--- config.mk ---
export PLATFORM = asap7
export DESIGN_NAME = mult_stream_adapter
export DESIGN_NICKNAME = d
export VERILOG_FILES = /design/src/rtl/mult_pkg.sv /design/src/rtl/sync_fifo.sv /design/src/rtl/mult_stream_adapter.sv
export SDC_FILE = /design/constraint.sdc
export NUM_CORES = 1
export LEC_CHECK = 0
export BUFFER_PORTS_ARGS = -buffer_cell BUFx2_ASAP7_75t_R
export CAP_MARGIN = 20
export CORE_ASPECT_RATIO = 0.9
export CORE_UTILIZATION = 58
export CORNER = TC
export DETAILED_ROUTE_END_ITERATION = 7
export GPL_ROUTABILITY_DRIVEN = 0
export PLACE_DENSITY = 0.95
export SYNTH_ARGS = -nofsm -noshare
export SYNTH_HDL_FRONTEND = slang
export SYNTH_SLANG_ARGS = --single-unit
--- constraint.sdc ---
# times in ps, capacitances in fF
create_clock -name clk -period 450 [get_ports clk]
set_input_delay 22.5 -clock clk [delete_from_list [all_inputs] [get_ports clk]]
set_output_delay 22.5 -clock clk [all_outputs]
set_load 2 [all_outputs]
--- src/rtl/mult_pkg.sv ---
// mult_pkg: shared FSM state type and timeout constants for the multiplier stream adapter.
// No ports; imported by mult_stream_adapter.
package mult_pkg;
   typedef enum logic [1:0] {IDLE, START, WAIT, CAPTURE} state_e;
   localparam int TIMEOUT_MARGIN = 8;
   function automatic int timeout_cycles(input int n);
      return n + TIMEOUT_MARGIN;
   endfunction
endpackage

--- src/rtl/sync_fifo.sv ---
// sync_fifo: single-clock FIFO with registered storage and occupancy count.
// Ports: clk, rst (sync, active-high); push_i/data_i write side; pop_i read side;
// data_o is the head entry; full_o, empty_o and count_o report occupancy.
module sync_fifo #(
   parameter int WIDTH = 8,
   parameter int DEPTH = 2
) (
   input  logic                     clk,
   input  logic                     rst,
   input  logic                     push_i,
   input  logic                     pop_i,
   input  logic [WIDTH-1:0]         data_i,
   output logic [WIDTH-1:0]         data_o,
   output logic                     full_o,
   output logic                     empty_o,
   output logic [$clog2(DEPTH):0]   count_o
);
   localparam int AW = $clog2(DEPTH);
   localparam int CW = AW + 1;
   logic [WIDTH-1:0] mem_q [DEPTH];
   logic [AW-1:0]    wr_ptr_q, rd_ptr_q;
   logic [CW-1:0]    count_q;
   logic             do_push, do_pop;
   assign full_o  = count_q == CW'(DEPTH);
   assign empty_o = count_q == '0;
   assign count_o = count_q;
   assign data_o  = mem_q[rd_ptr_q];
   assign do_push = push_i && !full_o;
   assign do_pop  = pop_i && !empty_o;
   // Power-of-two depth lets the pointers wrap by natural overflow.
   always_ff @(posedge clk) begin
      if (rst) begin
         for (int i = 0; i < DEPTH; i++) mem_q[i] <= '0;
         wr_ptr_q <= '0;
         rd_ptr_q <= '0;
         count_q  <= '0;
      end else begin
         if (do_push) begin
            mem_q[wr_ptr_q] <= data_i;
            wr_ptr_q        <= wr_ptr_q + AW'(1);
         end
         if (do_pop) rd_ptr_q <= rd_ptr_q + AW'(1);
         count_q <= count_q + CW'(do_push) - CW'(do_pop);
      end
   end
endmodule

--- src/rtl/mult_stream_adapter.sv ---
// mult_stream_adapter: valid/ready front-end that feeds one operand pair at a time to the
// iterative Booth core and streams the products out through a small FIFO.
// Ports: clk, rst (sync, active-high); in_valid/in_ready/in_a/in_b operand stream;
// mul_start/mul_multiplicand/mul_multiplier/mul_product/mul_done core handshake;
// out_valid/out_ready/out_product result stream; busy (not idle); err (sticky core timeout).
module mult_stream_adapter
   import mult_pkg::*;
#(
   parameter int N         = 64,
   parameter int OUT_DEPTH = 2
) (
   input  logic             clk,
   input  logic             rst,
   input  logic             in_valid,
   output logic             in_ready,
   input  logic [N-1:0]     in_a,
   input  logic [N-1:0]     in_b,
   output logic             mul_start,
   output logic [N-1:0]     mul_multiplicand,
   output logic [N-1:0]     mul_multiplier,
   input  logic [2*N-1:0]   mul_product,
   input  logic             mul_done,
   output logic             out_valid,
   input  logic             out_ready,
   output logic [2*N-1:0]   out_product,
   output logic             busy,
   output logic             err
);
   localparam int TIMEOUT = timeout_cycles(N);
   localparam int WW      = $clog2(TIMEOUT + 1);
   localparam int CW      = $clog2(OUT_DEPTH) + 1;
   state_e        state_q, state_d;
   logic [WW-1:0] wait_cnt_q, wait_cnt_d;
   logic [N-1:0]  a_q, b_q;
   logic          start_q, err_q, accept, timeout_hit, fifo_full, fifo_empty;
   logic [CW-1:0] fifo_count;
   // Accepting only with a free FIFO slot reserves room for the eventual capture.
   assign in_ready         = !rst && state_q == IDLE && fifo_count < CW'(OUT_DEPTH);
   assign accept           = in_valid && in_ready;
   assign timeout_hit      = state_q == WAIT && !mul_done && wait_cnt_q == WW'(TIMEOUT - 1);
   assign mul_start        = start_q;
   assign mul_multiplicand = a_q;
   assign mul_multiplier   = b_q;
   assign busy             = state_q != IDLE;
   assign err              = err_q;
   assign out_valid        = !fifo_empty;
   always_comb begin
      state_d    = state_q;
      wait_cnt_d = wait_cnt_q;
      unique case (state_q)
         IDLE:    state_d = accept ? START : IDLE;
         START: begin
            wait_cnt_d = '0;
            state_d    = WAIT;
         end
         WAIT: begin
            wait_cnt_d = wait_cnt_q + WW'(1);
            state_d    = mul_done ? CAPTURE : timeout_hit ? IDLE : WAIT;
         end
         CAPTURE: state_d = IDLE;
         default: state_d = IDLE;
      endcase
   end
   always_ff @(posedge clk) begin
      if (rst) begin
         state_q    <= IDLE;
         wait_cnt_q <= '0;
         a_q        <= '0;
         b_q        <= '0;
         start_q    <= 1'b0;
         err_q      <= 1'b0;
      end else begin
         state_q    <= state_d;
         wait_cnt_q <= wait_cnt_d;
         if (accept) begin
            a_q <= in_a;
            b_q <= in_b;
         end
         start_q <= accept;
         err_q   <= err_q | timeout_hit;
      end
   end
   sync_fifo #(.WIDTH(2 * N), .DEPTH(OUT_DEPTH)) u_fifo (
      .clk     (clk),
      .rst     (rst),
      .push_i  (state_q == CAPTURE && !fifo_full),
      .pop_i   (out_valid && out_ready),
      .data_i  (mul_product),
      .data_o  (out_product),
      .full_o  (fifo_full),
      .empty_o (fifo_empty),
      .count_o (fifo_count)
   );
endmodule

; ---- Word-level counts from Yosys, hierarchy flattened
; Memories as Yosys holds them, arrays and structs flattened. A register that Yosys moved wholly into a read port is not among the register bits.
; Index checks and enable logic that the tools add are counted.
[word_totals]
n_memories = 1
out_inout_bits = 261
mem_bits_rw = 256
inputBits = 261
ff_bits = 143
wordCells = 55
[memory_table]
columns = name, words, width, rd, rd_ports_with_merged_regs, wr, line_no
row1 = u_fifo.mem_q, 2, 128, 1, 1, 2, sync_fifo.sv:20  ; logic [WIDTH-1:0] mem_q [DEPTH];
[op_classes]
n_reduce_logical = 18
order_cmp = 1
n_mux = 15
bitwise = 1
eq_ne = 5
n_addsub = 5
[op_table]
columns = cell, n
row1 = $mux 128, 1
row2 = $reduce_or 128->1, 1
row3 = $pmux 7 s2, 1
row4 = $mux 1, 10
row5 = $logic_and 1x1->1, 9
row6 = $pmux 2 s4, 1
row7 = $add 7x1->7 const B, 1
row8 = $eq 7x7->1 const B, 1
row9 = $eq 2x2->1 const B, 3
row10 = $logic_not 1->1, 4
row11 = $logic_not 2->1, 2
row12 = $mux 2, 2
row13 = $reduce_bool 2->1, 2
row14 = $add 1x1->1 const B, 2
row15 = $add 2x1->2, 1
row16 = $eq 2x1->1 const B, 1
row17 = $lt 2x2->1 const B, 1
row18 = $sub 2x1->2, 1
row19 = $or 1x1->1, 1

; ---- Depth between registers and ports, before layout
; Gate-level depths: netlist of the first run.
[depth]
ltp_word = 9
mapped_depth = 9
depth_no_buf = 6

; ---- Hierarchy
; A second synthesis of the first run with hierarchy kept.
[hier_totals]
cells_unflattened = 1801
hier_area_um2 = 233.819
[by_module_without_submodules]
columns = mod, area_per_inst_um2, cells_each, seq_area_each_um2, n_inst
row1 = sync_fifo, 153.440, 1172, 76.108, 1
row2 = mult_stream_adapter, 80.380, 629, 40.532, 1

; ---- Least setup slack after synthesis of the first run
; No wires, ideal clock.
[synth_timing]
kind = reg-to-reg
startpoint = register state_q[1]
endpoint = memory u_fifo.mem_q[0][100] in the netlist's numbering
required_ps = 429.8
arrival_ps = 230.7
path_stages_with_launch = 8
n_path_buf = 3
synth_period_minus_slack_ps = 251.0
setup_slack_ps = 199.0
setup_time_ps = 20.2
cell_sequence = DFFHQNx1 -> BUFx3 -> NOR2x1 -> OA21x2 -> AND3x1 -> BUFx3 -> BUFx2 -> AO22x1
[synth_lines]
columns = element, line_no
row1 = from (decl), mult_stream_adapter.sv:32  ; state_e state_q, state_d;
row2 = from (signal assigned), mult_stream_adapter.sv:73  ; state_q <= state_d;
row3 = to (decl), sync_fifo.sv:20

==> reports/metrics.csv, run 1 <==
metric;value;unit
outcome;finished with violations;
failing checks;slew limit;
Power Density;7020;nW/um^2
syn nets;2171;
Wirelength per Cell;2.78;um
DR top layer;M6;
Die ar.;514;sq um
Total Routed Length;9830;um
total grt overflow;0;
first-pass GRT wire length;11100;um
WP data arrival;403;ps
starting density of the core;58.7;%
top achievable clock speed;2350;MHz
DR iter-0 viols;616;
die height;21.6;um
largest net degree at the start of global routing;143;
ys async rst share;0;%
WL M3;4860;um
Crit Path Max Fanout;94;
overall power;2570;uW
Worst-Skew Late Latency;94;ps
fin worst setup slack;24.8;ps
GRT Overall Usage;16.7;%
synthesized area;248;sq um
CP endpoint kind;output port;
number of buffers added on ports;521;
post-DP HPWL;4000;um
CP startpoint kind;flop;
#FFs+latches synth;400;
Final nets;3632;
DIE WIDTH;23.8;um
Synth Flop Type;DFFHQNx1;
WL M2;2530;um
Worst Hold Class;primary input to flop;
RSZ-0062 raised after global routing;false;
largest area contributor in the netlist;DFFHQNx1;
top post-synthesis cells by area;DFFHQNx1, OA21x2, INVx1;
1st-pass router iterations;4;
# setup viols final;0;
worst slew pin tran;368;ps
clock buffer count from CTS;21;
via count;26400;
hold-critical path depth;5;
clock transition at the registers of the reported paths;21;ps
final instance area;366;sq um
routed length on M4;1810;um
area grow syn2layout;47.7;%
floorplan row count;72;
CTS tree;done;
worst reg2reg setup slack;27;ps
# diodes;0;
H-tree Lvls;1;
Placed Area;279;sq um
Setup TNS Final;0;ps
CP Class;flop to output port;
ANT nets after route;0;
Unique masters post-synth;30;
I/O pin count;522;
Tcrit/Tclk final;94.5;%
clk_skew;10.3;ps
DRC;0;
register area share after synthesis;47.1;%
leakage power;0.376;uW
post-cts resize count;0;
Root Buffer;BUFx8;
Period minus WS final;425;ps
Clock Sinks;400;
area of the core;422;sq um
max_cap viols;0;
fraction of layout cells with a size suffix above 1;60.7;%
Setup WS pre-CTS;111;ps
Mapped Cells;1910;
area share of the largest cell type after synthesis;47.1;%
vias in the first global route;20600;
Final Slew Violations;64;
CTS max path bufs;3;
Min Hold Slack;1.87;ps
endpoints failing hold;0;
Worst R2R Path Depth;5;
Warnings, synthesis;1;
Syn Area/Cell;0.130;sq um
Vias/cell;7.48;
peak supply drop;0.00601;V
Slew Limit Headroom;-15.1;%
Worst Path Required;428;ps
[repair_timing]
item,4_1_cts,5_1_grt
hold buffers,498,546
setup buffers,0,0
hold endpoints to repair,390,325
setup endpoints to repair,0,0
[sequential cells by signal (all words and copies together) (netlist names), named ones only]
| register | cells |
|---|---|
| u_fifo.rd_ptr_q | 1 |
| u_fifo.wr_ptr_q | 1 |
| mul_start | 1 |
| u_fifo.mem_q | 256 |
| mul_multiplicand | 64 |
| wait_cnt_q | 7 |
| state_q | 2 |
| err | 1 |
| mul_multiplier | 64 |
| u_fifo.count_o | 2 |
[layout by cell type, fill, tap and decap left out, drive strengths merged]
cell type	n
AND4	2
OAI21	128
OR3	6
OR2	3
AO21	132
OA21	389
AND5	2
AND2	6
NAND2	133
OA211	5
XNOR2	2
OR5	2
AO211	1
OR4	3
AO22	128
AOI211	1
INV	403
AND3	7
DFFHQN	400
NOR2	4
AOI21	3
BUF	1623
AO32	3
[logic make-up after synthesis]
kind of cell,after synthesis,synth area share [%]
compound gates,790,34.3
xor+xnor,2,0.129
buf+inv,550,12.5
flops,400,47.1
simple gates,168,6.03
[cell type report]
cell class | instances | area (sq um)
clock buffer | 37 | 9.77
multi-input combinational | 960 | 100
clock inverter | 1 | 0.146
inverter | 402 | 17.7
tap | 144 | 4.20
sequential | 400 | 117
fill | 980 | 56.2
timing repair buffer | 1586 | 117
[path summary, 6_finish.rpt]
check	from	endpoint
max	flop	out_product[19]
min	in_b[59]	mul_multiplier[59]
max reg2reg	state_q[1]	mul_multiplier[31]
min reg2reg	err	err
[layer usage]
| layer | up-vias | GRT usage (%) |
|---|---|---|
| M6 | 0 | 0 |
| M7 | - | 0 |
| M3 | 3483 | 36.6 |
| M1 | 9081 | - |
| M5 | 6 | 4.22 |
| M2 | 13200 | 32.7 |
| M4 | 603 | 7.70 |
[worst max-delay path, cell delays in order (launching register included)]
cell and delay (ps):
DFFHQNx3 106, BUFx10 58, NAND2x1 41, OA21x2 28, BUFx2 22
[through the flow]
step / utilization, % / cells
floorplan: - / 1910
global placement: 66.2 / 2447
detailed placement: 66.2 / 2447
CTS: 77.1 / 2983
global route: 86.7 / 3530
finish: 86.7 / 3530
[cells in the mapped netlist, types with 2 or more instances]
cell type and instances:
DFFHQNx1 400, INVx1 399, OA21x2 389, AO21x1 132
NAND2x1 132, OAI21x1 128, BUFx2 110, AO22x1 108
BUFx6f 26, AO22x2 20, BUFx3 10, AND3x1 7
AND2x2 6, OR3x1 6, OA211x2 5, NOR2x1 4
AO32x1 3, AOI21x1 3, OR2x2 3, OR4x1 3
AND4x1 2, AND5x1 2, BUFx12f 2, INVx2 2
OR5x1 2, XNOR2x2 2
[report_power, final]
| part | internal [uW] | switching, uW | total [uW] |
|---|---|---|---|
| sequential | 1130 | 30.0 | 1160 |
| clock | 459 | 380 | 839 |
| combinational | 306 | 261 | 567 |
Note: power is estimated with default switching activity, not from simulation.
==> run 2: changes to the inputs <==
--- a/config.mk
+++ b/config.mk
@@ -12,7 +12,7 @@
 export CORNER = TC
 export DETAILED_ROUTE_END_ITERATION = 7
 export GPL_ROUTABILITY_DRIVEN = 0
-export PLACE_DENSITY = 0.95
+export PLACE_DENSITY = 0.87
 export SYNTH_ARGS = -nofsm -noshare
 export SYNTH_HDL_FRONTEND = slang
 export SYNTH_SLANG_ARGS = --single-unit
==> reports/metrics.csv, run 2 (synthesis results as in run 1) <==
metric;value;unit
clock transition at the registers of the reported paths;21;ps
GRT Overall Usage;15.8;%
Power Density;6950;nW/um^2
RR Startpoint;state_q[1];
Worst R2R End;mul_multiplicand[61];
Worst R2R Path Depth;5;
Worst Path Required;428;ps
DRC;0;
Min Hold Slack;1.89;ps
CTS tree;done;
Crit Path Max Fanout;48;
area of the core;422;sq um
total grt overflow;0;
post-cts resize count;0;
Die ar.;514;sq um
number of buffers added on ports;521;
clock buffer count from CTS;21;
outcome;finished with violations;
largest net degree at the start of global routing;143;
Total Routed Length;8690;um
fill count;1123;
# diodes;0;
CP endpoint kind;output port;
fraction of layout cells with a size suffix above 1;59.0;%
Period minus WS final;407;ps
starting density of the core;58.7;%
clk_skew;7.86;ps
most common cell after layout, fill and taps aside;BUFx2;
vias in the first global route;20200;
Worst-Skew Late Latency;90;ps
setup bufs post-CTS;0;
Final Slew Violations;33;
hold wc startpoint;mul_product[23];
placed insts;2449;
CP Class;flop to output port;
1st-pass router iterations;4;
fin worst setup slack;42.6;ps
Tcrit/Tclk final;90.5;%
Worst Hold Class;primary input to flop;
endpoints failing hold;0;
I/O pin count;522;
area grow syn2layout;43.1;%
post-DP HPWL;4000;um
ANT nets after route;0;
hold-critical path depth;5;
CTS Hold Bufs;498;
peak supply drop;0.00606;V
Vias/cell;7.30;
WP data arrival;385;ps
hold endpoint;u_fifo.mem_q[0][23];
leakage power;0.363;uW
failing checks;slew limit;
top achievable clock speed;2450;MHz
max FFs per register;256;
Root Buffer;BUFx8;
max_cap viols;0;
DIE WIDTH;23.8;um
CP startpoint kind;flop;
floorplan row count;72;
Setup WS pre-CTS;114;ps
via count;24800;
die height;21.6;um
Top reg by flops;u_fifo.mem_q;
most frequent cells in the layout;BUFx2, INVx1, DFFHQNx1;
Setup TNS Final;0;ps
Wirelength per Cell;2.56;um
DR iter-0 viols;597;
Clock Sinks;400;
overall power;2460;uW
Slew Limit Headroom;-4.82;%
first-pass GRT wire length;10500;um
RSZ-0062 raised after global routing;false;
worst slew pin tran;335;ps
final cell count without fillers;3394;
worst reg2reg setup slack;52;ps
# setup viols final;0;
Final nets;3497;
H-tree Lvls;1;
CTS max path bufs;3;
==> run 2: layout make-up <==
class | instances | area, sq um | area share (%)
Clock buffer | 36 | 8.57 | 2.42
Clock inverter | 1 | 0.102 | 0.0288
Inverter | 402 | 17.7 | 4.98
Multi-Input combinational cell | 960 | 100 | 28.3
Sequential cell | 400 | 117 | 32.9
Tap cell | 144 | 4.20 | 1.18
Timing Repair Buffer | 1451 | 107 | 30.2
==> run 2: through the flow <==
stage          utilization, %  instance area, sq um
4_1_cts                  76.9                   325
2_1_floorplan               -                   248
3_3_place_gp             66.2                   280
5_1_grt                  84.0                   354
6_report                 84.0                   354
3_5_place_dp             66.2                   280
==> run 2: routing by layer <==
metal | routed length, um | vias up | global-route usage, %
M1 | - | 8810 | -
M2 | 2300 | 12600 | 32.7
M3 | 4380 | 2847 | 32.1
M4 | 1550 | 504 | 8.21
M5 | 462 | 6 | 4.18
M6 | 0 | 0 | 0
M7 | 0 | - | 0
==> run 2: critical path, cell delays in order (launching register included) <==
cell      delay, ps
DFFHQNx3        102
BUFx3            76
NAND2x1          38
OA21x2           29
BUFx2            22
==> run 2: report_power, final <==
part / switching, uW / internal (uW) / leakage [uW]
Combinational: 247 / 292 / 0.261
Sequential: 27.9 / 1130 / 0.0888
Clock: 370 / 392 / 0.0132
==> run 2: how the worst max path moves through the flow <==
stage                           from                   end  slack, ps
final                           flop        out_product[7]         43
after global routing            flop        out_product[7]         40
after CTS                       flop       out_product[57]         65
after global placement    state_q[1]    mul_multiplier[22]        122
after floorplan           state_q[1]  u_fifo.mem_q[0][100]        199
after detailed placement  state_q[1]     mul_multiplier[3]        114
